===== src/rtl/trigger_capture_ctrl_pkg.sv =====
// Shared types and constants for the trigger capture controller:
// FSM state encoding, trigger mode codes and a small state-class helper.
package trigger_capture_ctrl_pkg;

    typedef enum logic [2:0] {
        IDLE      = 3'd0,
        PRE_FILL  = 3'd1,
        WAIT_TRIG = 3'd2,
        POST_FILL = 3'd3,
        START_TX  = 3'd4,
        WAIT_TX   = 3'd5
    } state_t;

    localparam logic [1:0] LEVEL  = 2'b00;
    localparam logic [1:0] CHANGE = 2'b01;
    localparam logic [1:0] RISE   = 2'b10;
    localparam logic [1:0] FALL   = 2'b11;

    // True in the three states that write incoming samples to the buffer.
    function automatic logic is_capture(input state_t s);
        return (s == PRE_FILL) || (s == WAIT_TRIG) || (s == POST_FILL);
    endfunction

endpackage


===== src/rtl/trigger_capture_ctrl_if.sv =====
// Control, probe and buffer-write bundle of the capture controller.
// Handshake: a sample is taken on every clk edge where sample_valid=1 (no back-pressure);
// stream_start is a one-cycle request, acknowledged by a one-cycle stream_done pulse.
interface trigger_capture_ctrl_if
    import trigger_capture_ctrl_pkg::*;
#(
    parameter int DATA_WIDTH = 8,
    parameter int ADDR_WIDTH = 10
) ();

    logic                  arm;
    logic                  abort;
    logic [DATA_WIDTH-1:0] sample_in;
    logic                  sample_valid;
    logic [DATA_WIDTH-1:0] trig_mask;
    logic [DATA_WIDTH-1:0] trig_value;
    logic [1:0]            trig_mode;
    logic [ADDR_WIDTH-1:0] pretrig_len;

    logic                  wr_en;
    logic [ADDR_WIDTH-1:0] wr_addr;
    logic [DATA_WIDTH-1:0] wr_data;
    logic [ADDR_WIDTH-1:0] trigger_index;
    logic                  stream_start;
    logic                  stream_done;
    logic                  busy;
    state_t                dbg_state;

    modport master (
        output arm, abort, sample_in, sample_valid, trig_mask, trig_value,
               trig_mode, pretrig_len, stream_done,
        input  wr_en, wr_addr, wr_data, trigger_index, stream_start, busy, dbg_state
    );

    modport slave (
        input  arm, abort, sample_in, sample_valid, trig_mask, trig_value,
               trig_mode, pretrig_len, stream_done,
        output wr_en, wr_addr, wr_data, trigger_index, stream_start, busy, dbg_state
    );

endinterface


===== src/rtl/trigger_capture_ctrl_trigger_match.sv =====
// Trigger comparator: level match on the current sample, or edge detection
// against the previously accepted sample, restricted to masked bits.
module trigger_match
    import trigger_capture_ctrl_pkg::*;
#(
    parameter int DATA_WIDTH = 8
) (
    input  logic [DATA_WIDTH-1:0] i_sample,
    input  logic [DATA_WIDTH-1:0] i_prev,
    input  logic                  i_prev_valid,
    input  logic [DATA_WIDTH-1:0] i_mask,
    input  logic [DATA_WIDTH-1:0] i_value,
    input  logic [1:0]            i_mode,
    output logic                  o_fire
);

    logic [DATA_WIDTH-1:0] w_cur;
    logic [DATA_WIDTH-1:0] w_old;

    assign w_cur = i_sample & i_mask;
    assign w_old = i_prev & i_mask;

    // Edge modes need a previous sample, so they never fire on the first one after arm.
    always_comb begin
        o_fire = 1'b0;
        case (i_mode)
            LEVEL:   o_fire = (w_cur == (i_value & i_mask));
            CHANGE:  o_fire = i_prev_valid && (w_cur != w_old);
            RISE:    o_fire = i_prev_valid && (|(w_cur & ~w_old));
            FALL:    o_fire = i_prev_valid && (|(~w_cur & w_old));
            default: o_fire = 1'b0;
        endcase
    end

endmodule


===== src/rtl/trigger_capture_ctrl.sv =====
// Logic-analyser capture controller: circular pre-trigger fill, trigger search,
// post-trigger fill, then a stream_start/stream_done handshake with the reader.
module trigger_capture_ctrl
    import trigger_capture_ctrl_pkg::*;
#(
    parameter int DATA_WIDTH = 8,
    parameter int ADDR_WIDTH = 10
) (
    input  logic                  clk,
    input  logic                  rst,
    trigger_capture_ctrl_if.slave cap
);

    localparam logic [ADDR_WIDTH-1:0] CNT_ONE = ADDR_WIDTH'(1);

    state_t                r_state;
    state_t                w_next_state;

    logic [DATA_WIDTH-1:0] r_mask;
    logic [DATA_WIDTH-1:0] r_value;
    logic [1:0]            r_mode;
    logic [ADDR_WIDTH-1:0] r_pretrig;
    logic [ADDR_WIDTH-1:0] r_ptr;
    logic [ADDR_WIDTH-1:0] r_cnt;
    logic [DATA_WIDTH-1:0] r_prev;
    logic                  r_prev_vld;
    logic [ADDR_WIDTH-1:0] r_trig_idx;
    logic                  r_wr_en;
    logic [ADDR_WIDTH-1:0] r_wr_addr;
    logic [DATA_WIDTH-1:0] r_wr_data;

    logic                  w_accept;
    logic                  w_fire;
    logic                  w_trig_hit;
    logic                  w_arm_go;
    logic [ADDR_WIDTH-1:0] w_post_len;
    logic                  w_pre_last;
    logic                  w_post_last;

    // Abort wins over any sample arriving in the same cycle.
    assign w_accept    = is_capture(r_state) && cap.sample_valid && !cap.abort;
    assign w_arm_go    = (r_state == IDLE) && cap.arm;
    assign w_trig_hit  = (r_state == WAIT_TRIG) && w_accept && w_fire;
    // DEPTH-1-pretrig equals the bitwise complement within ADDR_WIDTH bits.
    assign w_post_len  = ~r_pretrig;
    assign w_pre_last  = (r_cnt == (r_pretrig - CNT_ONE));
    assign w_post_last = (r_cnt == (w_post_len - CNT_ONE));

    trigger_match #(
        .DATA_WIDTH (DATA_WIDTH)
    ) u_trigger_match (
        .i_sample     (cap.sample_in),
        .i_prev       (r_prev),
        .i_prev_valid (r_prev_vld),
        .i_mask       (r_mask),
        .i_value      (r_value),
        .i_mode       (r_mode),
        .o_fire       (w_fire)
    );

    always_ff @(posedge clk) begin
        if (rst) begin
            r_state <= IDLE;
        end else begin
            r_state <= w_next_state;
        end
    end

    always_comb begin
        w_next_state = r_state;
        if ((r_state != IDLE) && cap.abort) begin
            w_next_state = IDLE;
        end else begin
            case (r_state)
                IDLE: begin
                    if (cap.arm) begin
                        w_next_state = (cap.pretrig_len == '0) ? WAIT_TRIG : PRE_FILL;
                    end
                end
                PRE_FILL: begin
                    if (w_accept && w_pre_last) w_next_state = WAIT_TRIG;
                end
                WAIT_TRIG: begin
                    if (w_trig_hit) begin
                        w_next_state = (w_post_len == '0) ? START_TX : POST_FILL;
                    end
                end
                POST_FILL: begin
                    if (w_accept && w_post_last) w_next_state = START_TX;
                end
                START_TX: w_next_state = WAIT_TX;
                WAIT_TX: begin
                    if (cap.stream_done) w_next_state = IDLE;
                end
                default: w_next_state = IDLE;
            endcase
        end
    end

    always_comb begin
        cap.busy         = (r_state != IDLE);
        cap.stream_start = (r_state == START_TX) && !cap.abort && !rst;
        cap.dbg_state    = r_state;
    end

    always_ff @(posedge clk) begin
        if (rst) begin
            r_mask     <= '0;
            r_value    <= '0;
            r_mode     <= LEVEL;
            r_pretrig  <= '0;
            r_ptr      <= '0;
            r_cnt      <= '0;
            r_prev     <= '0;
            r_prev_vld <= 1'b0;
            r_trig_idx <= '0;
            r_wr_en    <= 1'b0;
            r_wr_addr  <= '0;
            r_wr_data  <= '0;
        end else begin
            r_wr_en <= w_accept;
            if (w_arm_go) begin
                r_mask     <= cap.trig_mask;
                r_value    <= cap.trig_value;
                r_mode     <= cap.trig_mode;
                r_pretrig  <= cap.pretrig_len;
                r_ptr      <= '0;
                r_cnt      <= '0;
                r_prev     <= '0;
                r_prev_vld <= 1'b0;
            end else if (w_accept) begin
                r_wr_addr  <= r_ptr;
                r_wr_data  <= cap.sample_in;
                r_ptr      <= r_ptr + CNT_ONE;
                r_prev     <= cap.sample_in;
                r_prev_vld <= 1'b1;
                if (r_state == PRE_FILL) begin
                    r_cnt <= w_pre_last ? '0 : (r_cnt + CNT_ONE);
                end else if (r_state == POST_FILL) begin
                    r_cnt <= r_cnt + CNT_ONE;
                end
            end
            if (w_trig_hit) begin
                r_trig_idx <= r_ptr;
            end
        end
    end

    assign cap.wr_en         = r_wr_en;
    assign cap.wr_addr       = r_wr_addr;
    assign cap.wr_data       = r_wr_data;
    assign cap.trigger_index = r_trig_idx;

endmodule


===== src/flat_wrapper.sv =====
// flat-port wrapper written by rule: the top's interface ports become plain ports
module trigger_capture_ctrl_flat import trigger_capture_ctrl_pkg::*;
#(
    parameter int DATA_WIDTH = 8,
    parameter int ADDR_WIDTH = 10
)
  (clk, rst, cap_arm, cap_abort, cap_sample_in, cap_sample_valid, cap_trig_mask, cap_trig_value, cap_trig_mode, cap_pretrig_len, cap_stream_done, cap_wr_en, cap_wr_addr, cap_wr_data, cap_trigger_index, cap_stream_start, cap_busy, cap_dbg_state);
  trigger_capture_ctrl_if #(.DATA_WIDTH(DATA_WIDTH), .ADDR_WIDTH(ADDR_WIDTH)) cap_i ();
  input  logic clk;
  input  logic rst;
  input wire logic [$bits(cap_i.arm)-1:0] cap_arm;
  input wire logic [$bits(cap_i.abort)-1:0] cap_abort;
  input wire logic [$bits(cap_i.sample_in)-1:0] cap_sample_in;
  input wire logic [$bits(cap_i.sample_valid)-1:0] cap_sample_valid;
  input wire logic [$bits(cap_i.trig_mask)-1:0] cap_trig_mask;
  input wire logic [$bits(cap_i.trig_value)-1:0] cap_trig_value;
  input wire logic [$bits(cap_i.trig_mode)-1:0] cap_trig_mode;
  input wire logic [$bits(cap_i.pretrig_len)-1:0] cap_pretrig_len;
  input wire logic [$bits(cap_i.stream_done)-1:0] cap_stream_done;
  output wire logic [$bits(cap_i.wr_en)-1:0] cap_wr_en;
  output wire logic [$bits(cap_i.wr_addr)-1:0] cap_wr_addr;
  output wire logic [$bits(cap_i.wr_data)-1:0] cap_wr_data;
  output wire logic [$bits(cap_i.trigger_index)-1:0] cap_trigger_index;
  output wire logic [$bits(cap_i.stream_start)-1:0] cap_stream_start;
  output wire logic [$bits(cap_i.busy)-1:0] cap_busy;
  output wire logic [$bits(cap_i.dbg_state)-1:0] cap_dbg_state;
  assign cap_i.arm = cap_arm;
  assign cap_i.abort = cap_abort;
  assign cap_i.sample_in = cap_sample_in;
  assign cap_i.sample_valid = cap_sample_valid;
  assign cap_i.trig_mask = cap_trig_mask;
  assign cap_i.trig_value = cap_trig_value;
  assign cap_i.trig_mode = cap_trig_mode;
  assign cap_i.pretrig_len = cap_pretrig_len;
  assign cap_i.stream_done = cap_stream_done;
  assign cap_wr_en = cap_i.wr_en;
  assign cap_wr_addr = cap_i.wr_addr;
  assign cap_wr_data = cap_i.wr_data;
  assign cap_trigger_index = cap_i.trigger_index;
  assign cap_stream_start = cap_i.stream_start;
  assign cap_busy = cap_i.busy;
  assign cap_dbg_state = cap_i.dbg_state;
  trigger_capture_ctrl #(.DATA_WIDTH(DATA_WIDTH), .ADDR_WIDTH(ADDR_WIDTH)) u_core (.clk(clk), .rst(rst), .cap(cap_i));
endmodule

===== config.mk =====
export PLATFORM = asap7
export DESIGN_NAME = trigger_capture_ctrl_flat
export DESIGN_NICKNAME = d
export VERILOG_FILES = /design/src/rtl/trigger_capture_ctrl_pkg.sv /design/src/rtl/trigger_capture_ctrl_if.sv /design/src/rtl/trigger_capture_ctrl_trigger_match.sv /design/src/rtl/trigger_capture_ctrl.sv /design/src/flat_wrapper.sv
export SDC_FILE = /design/constraint.sdc
export NUM_CORES = 1
export LEC_CHECK = 0
export BUFFER_PORTS_ARGS = -buffer_cell BUFx2_ASAP7_75t_R
export CAP_MARGIN = 20
export CORE_MARGIN = 3
export CORE_UTILIZATION = 35
export CORNER = BC
export CTS_CLUSTER_DIAMETER = 50
export DETAILED_ROUTE_END_ITERATION = 10
export PLACE_DENSITY_LB_ADDON = 0.1
export SYNTH_ARGS = -nofsm -noshare
export SYNTH_HDL_FRONTEND = slang
export SYNTH_SLANG_ARGS = --single-unit

===== constraint.sdc =====
# times in ps, capacitances in fF
create_clock -name clk -period 260 [get_ports clk]
set_clock_uncertainty 5 [all_clocks]
set_input_delay 52 -clock clk [delete_from_list [all_inputs] [get_ports clk]]
set_output_delay 52 -clock clk [all_outputs]
set_load 10 [all_outputs]

==> flow_summary.json <==
{
  "worstPathRequired_ps": 304,
  "cp.arrival_ps": 300,
  "dieWidth_microns": 19.87,
  "cp-end-kind": "flip-flop",
  "final.setup.tns_ps": 0,
  "syn_nets": 574,
  "dr.pass1.iters": 4,
  "syn_avg_cell_area_sq_um": 0.1266,
  "area.growth.synth_to_final_pct": 17.82,
  "ff2ff_setup_slack_ps": 5,
  "drt_iter0_drc": 186,
  "vias": 4998,
  "netlist_area_sq_um": 67.35,
  "core_area_sq_um": 186.6,
  "cp_max_fo": 7,
  "hold_class": "in -> reg",
  "async_flop_share": 0,
  "synth-seq-cells": 89,
  "overflow": 0,
  "cts.sinks": 89,
  "path_cells": "BUFx3 -> AND4x1 -> BUFx3 -> AND5x1 -> OR3x1 -> AND4x1 -> NOR2x1 -> OR3x1 -> OA211x2",
  "holdBufCountCts": 0,
  "r2r-start": "u_core.r_pretrig[2]",
  "p_total_uw": 1317,
  "drv_slew": 0,
  "fin_crit_sh": 0.9826,
  "ff2ff_path_depth": 9,
  "port_buffers": 75,
  "p_per_area_nw_per_um2": 16600,
  "grt_max_degree": 31,
  "crit_buf_inv": 2,
  "grt_first_pass_wirelength_microns": 2416,
  "cts_tree": "built",
  "max_clock_freq_mhz": 3914,
  "grt_usage": 0.04829,
  "dpl_cell_area_sq_um": 76.47,
  "crit_slowest_cell": "DFFHQNx1",
  "final_common_cell": "DFFHQNx1",
  "maxSlewHeadroom": 0.7538,
  "fin_nets": 668,
  "synth-seq-area-share": 0.3854,
  "maxCapViolations": 0,
  "drc": 0,
  "ir_drop_mv": 3.685,
  "timing.rr.end": "u_core.cap.dbg_state[0]",
  "ys.flop_type": "DFFHQNx1",
  "hold_depth": 2,
  "routedWlPerCell_microns": 2.198,
  "diodes": 0,
  "cts-root-buf": "BUFx4",
  "cp-start-kind": "flip-flop",
  "routed_wl_microns": 1607,
  "p_leak_uw": 0.05240,
  "die_h_microns": 19.87,
  "h-tree-depth": 3,
  "path_depth": 9,
  "tightest_slew_ps": 78.77,
  "place_congestion": 0.5491,
  "ys_warn_count": 1,
  "start_util": 0.3609,
  "max_stage_delay_ps": 48,
  "ant_nets": 0,
  "routed_via_density": 6.837,
  "first_global_vias": 4601,
  "final_cell_area_sq_um": 79.34,
  "clockBufferDepth": 2,
  "rsz0062_at_grt": "true",
  "min_from": "rst",
  "synth_cell_type_count": 38,
  "synthCells": 532,
  "clk_latency_ps": 51,
  "cp_top_family": "simple AND/OR/NAND/NOR gates",
  "hold_viol": 0,
  "fillCellCount": 960,
  "drive_above_1_share": 0.4390,
  "dieArea_sq_um": 394.9,
  "worstHoldEndpoint": "u_core.cap.wr_en",
  "dp_hpwl_microns": 1262,
  "final_cell_mix": "DFFHQNx1 (89), BUFx2 (74), INVx1 (70)",
  "io_pins": 76,
  "clk_pin_slew_ps": 23,
  "cts_made_buffers": 9,
  "setup_viol": 0,
  "finalCriticalPeriod_ps": 255.5,
  "rows": 50,
  "path_class": "reg -> reg",
  "status": "finished clean"
}
flip-flops by register name (all words and copies together) (netlist names):
signal	count
u_core.cap.trigger_index	10
u_core.cap.wr_addr	10
u_core.r_cnt	10
u_core.r_pretrig	10
u_core.r_ptr	10
u_core.cap.wr_data	8
u_core.r_mask	8
u_core.r_prev	8
u_core.r_value	8
u_core.cap.dbg_state	3
u_core.r_mode	2
u_core.cap.wr_en	1
u_core.r_prev_vld	1
per-layer routing:
| layer | vias to the layer above | global-route usage | wire (microns) | part of all wire |
|---|---|---|---|---|
| M5 | 0 | 0.02044 | 82 | 0.051 |
| M4 | 46 | 0.02085 | 144 | 0.090 |
| M1 | 2032 | - | - | - |
| M7 | - | 0 | 0 | 0 |
| M6 | 0 | 0 | 0 | 0 |
| M2 | 2701 | 0.1099 | 697 | 0.43 |
| M3 | 219 | 0.08569 | 683 | 0.43 |
cells in the mapped netlist, types with 8 or more instances:
| library cell | instances | share of area |
|---|---|---|
| AND2x2 | 10 | 0.013 |
| AND3x1 | 24 | 0.031 |
| AO21x1 | 25 | 0.032 |
| AOI21x1 | 8 | 0.014 |
| BUFx2 | 30 | 0.032 |
| DFFHQNx1 | 89 | 0.39 |
| INVx1 | 70 | 0.045 |
| NAND2x1 | 62 | 0.081 |
| NOR2x1 | 10 | 0.013 |
| OA211x2 | 65 | 0.11 |
| OAI21x1 | 8 | 0.014 |
| OR2x2 | 21 | 0.027 |
| OR3x1 | 21 | 0.027 |
| OR4x1 | 15 | 0.023 |
| XNOR2x2 | 11 | 0.026 |
| XOR2x2 | 13 | 0.031 |
worst register-to-register path, delay by kind of cell (launching register included):
kind,cells,stage delay (ps)
flops,1,48
compound gates,1,23
buf+inv,2,39
simple gates,6,140
final cells by class:
type,instances,area [sq um],share of cell area
Sequential cell,89,25.95,0.3271
Tap cell,100,2.916,0.03675
Timing Repair Buffer,117,9.331,0.1176
Inverter,71,3.135,0.03951
Clock inverter,7,1.385,0.01746
Clock buffer,9,0.9185,0.01158
Multi-Input combinational cell,338,35.71,0.4500
kinds of logic (layout without fill, tap and decap cells):
logic type,Yosys count,count (layout),synth area share
AOI/OAI and AO/OA,131,132,0.2223
DFF,89,89,0.3854
xor gates and xnor gates,25,25,0.05975
and+or+nand+nor,181,181,0.2459
buffers and inverters,106,204,0.08660
where the power goes:
part	leakage [uW]	internal, uW	switching [uW]
clock network	0.00129	108	214
logic	0.0366	190	203
registers	0.0145	568	34.0
total	0.0524	866	451
through the flow:
step | util | std cells | hold WS, ps | setup slack [ps]
2_1_floorplan | - | 532 | 38.92 | -12.66
3_3_place_gp | 0.4098 | 710 | 40.36 | -5.051
3_5_place_dp | 0.4098 | 710 | 40.85 | -7.360
4_1_cts | 0.4235 | 728 | 12.33 | 2.957
5_1_grt | 0.4252 | 731 | 10.72 | -0.7411
6_report | 0.4252 | 731 | 13.35 | 4.527
timing repair:
action / in CTS / in global routing
hold endpoints to repair: 0 / 0
endpoints found under the setup margin: 2 / 11
gates cloned: 0 / 1
resized for setup: 4 / 1
setup buffers: 2 / 2
pin swaps: 1 / 6
worst max path at each step:
stage | from | endpoint | slack (ps)
after floorplan | u_core.cap.dbg_state[0] | u_core.r_ptr[9] | -13
after global placement | cap_sample_valid | u_core.r_ptr[9] | -5
after detailed placement | cap_sample_valid | u_core.r_ptr[9] | -7
after CTS | u_core.r_pretrig[2] | u_core.cap.dbg_state[1] | 3
after global routing | u_core.r_pretrig[2] | u_core.cap.dbg_state[0] | -0.7
final | u_core.r_pretrig[2] | u_core.cap.dbg_state[0] | 5
(Power assumes the default switching activity.)
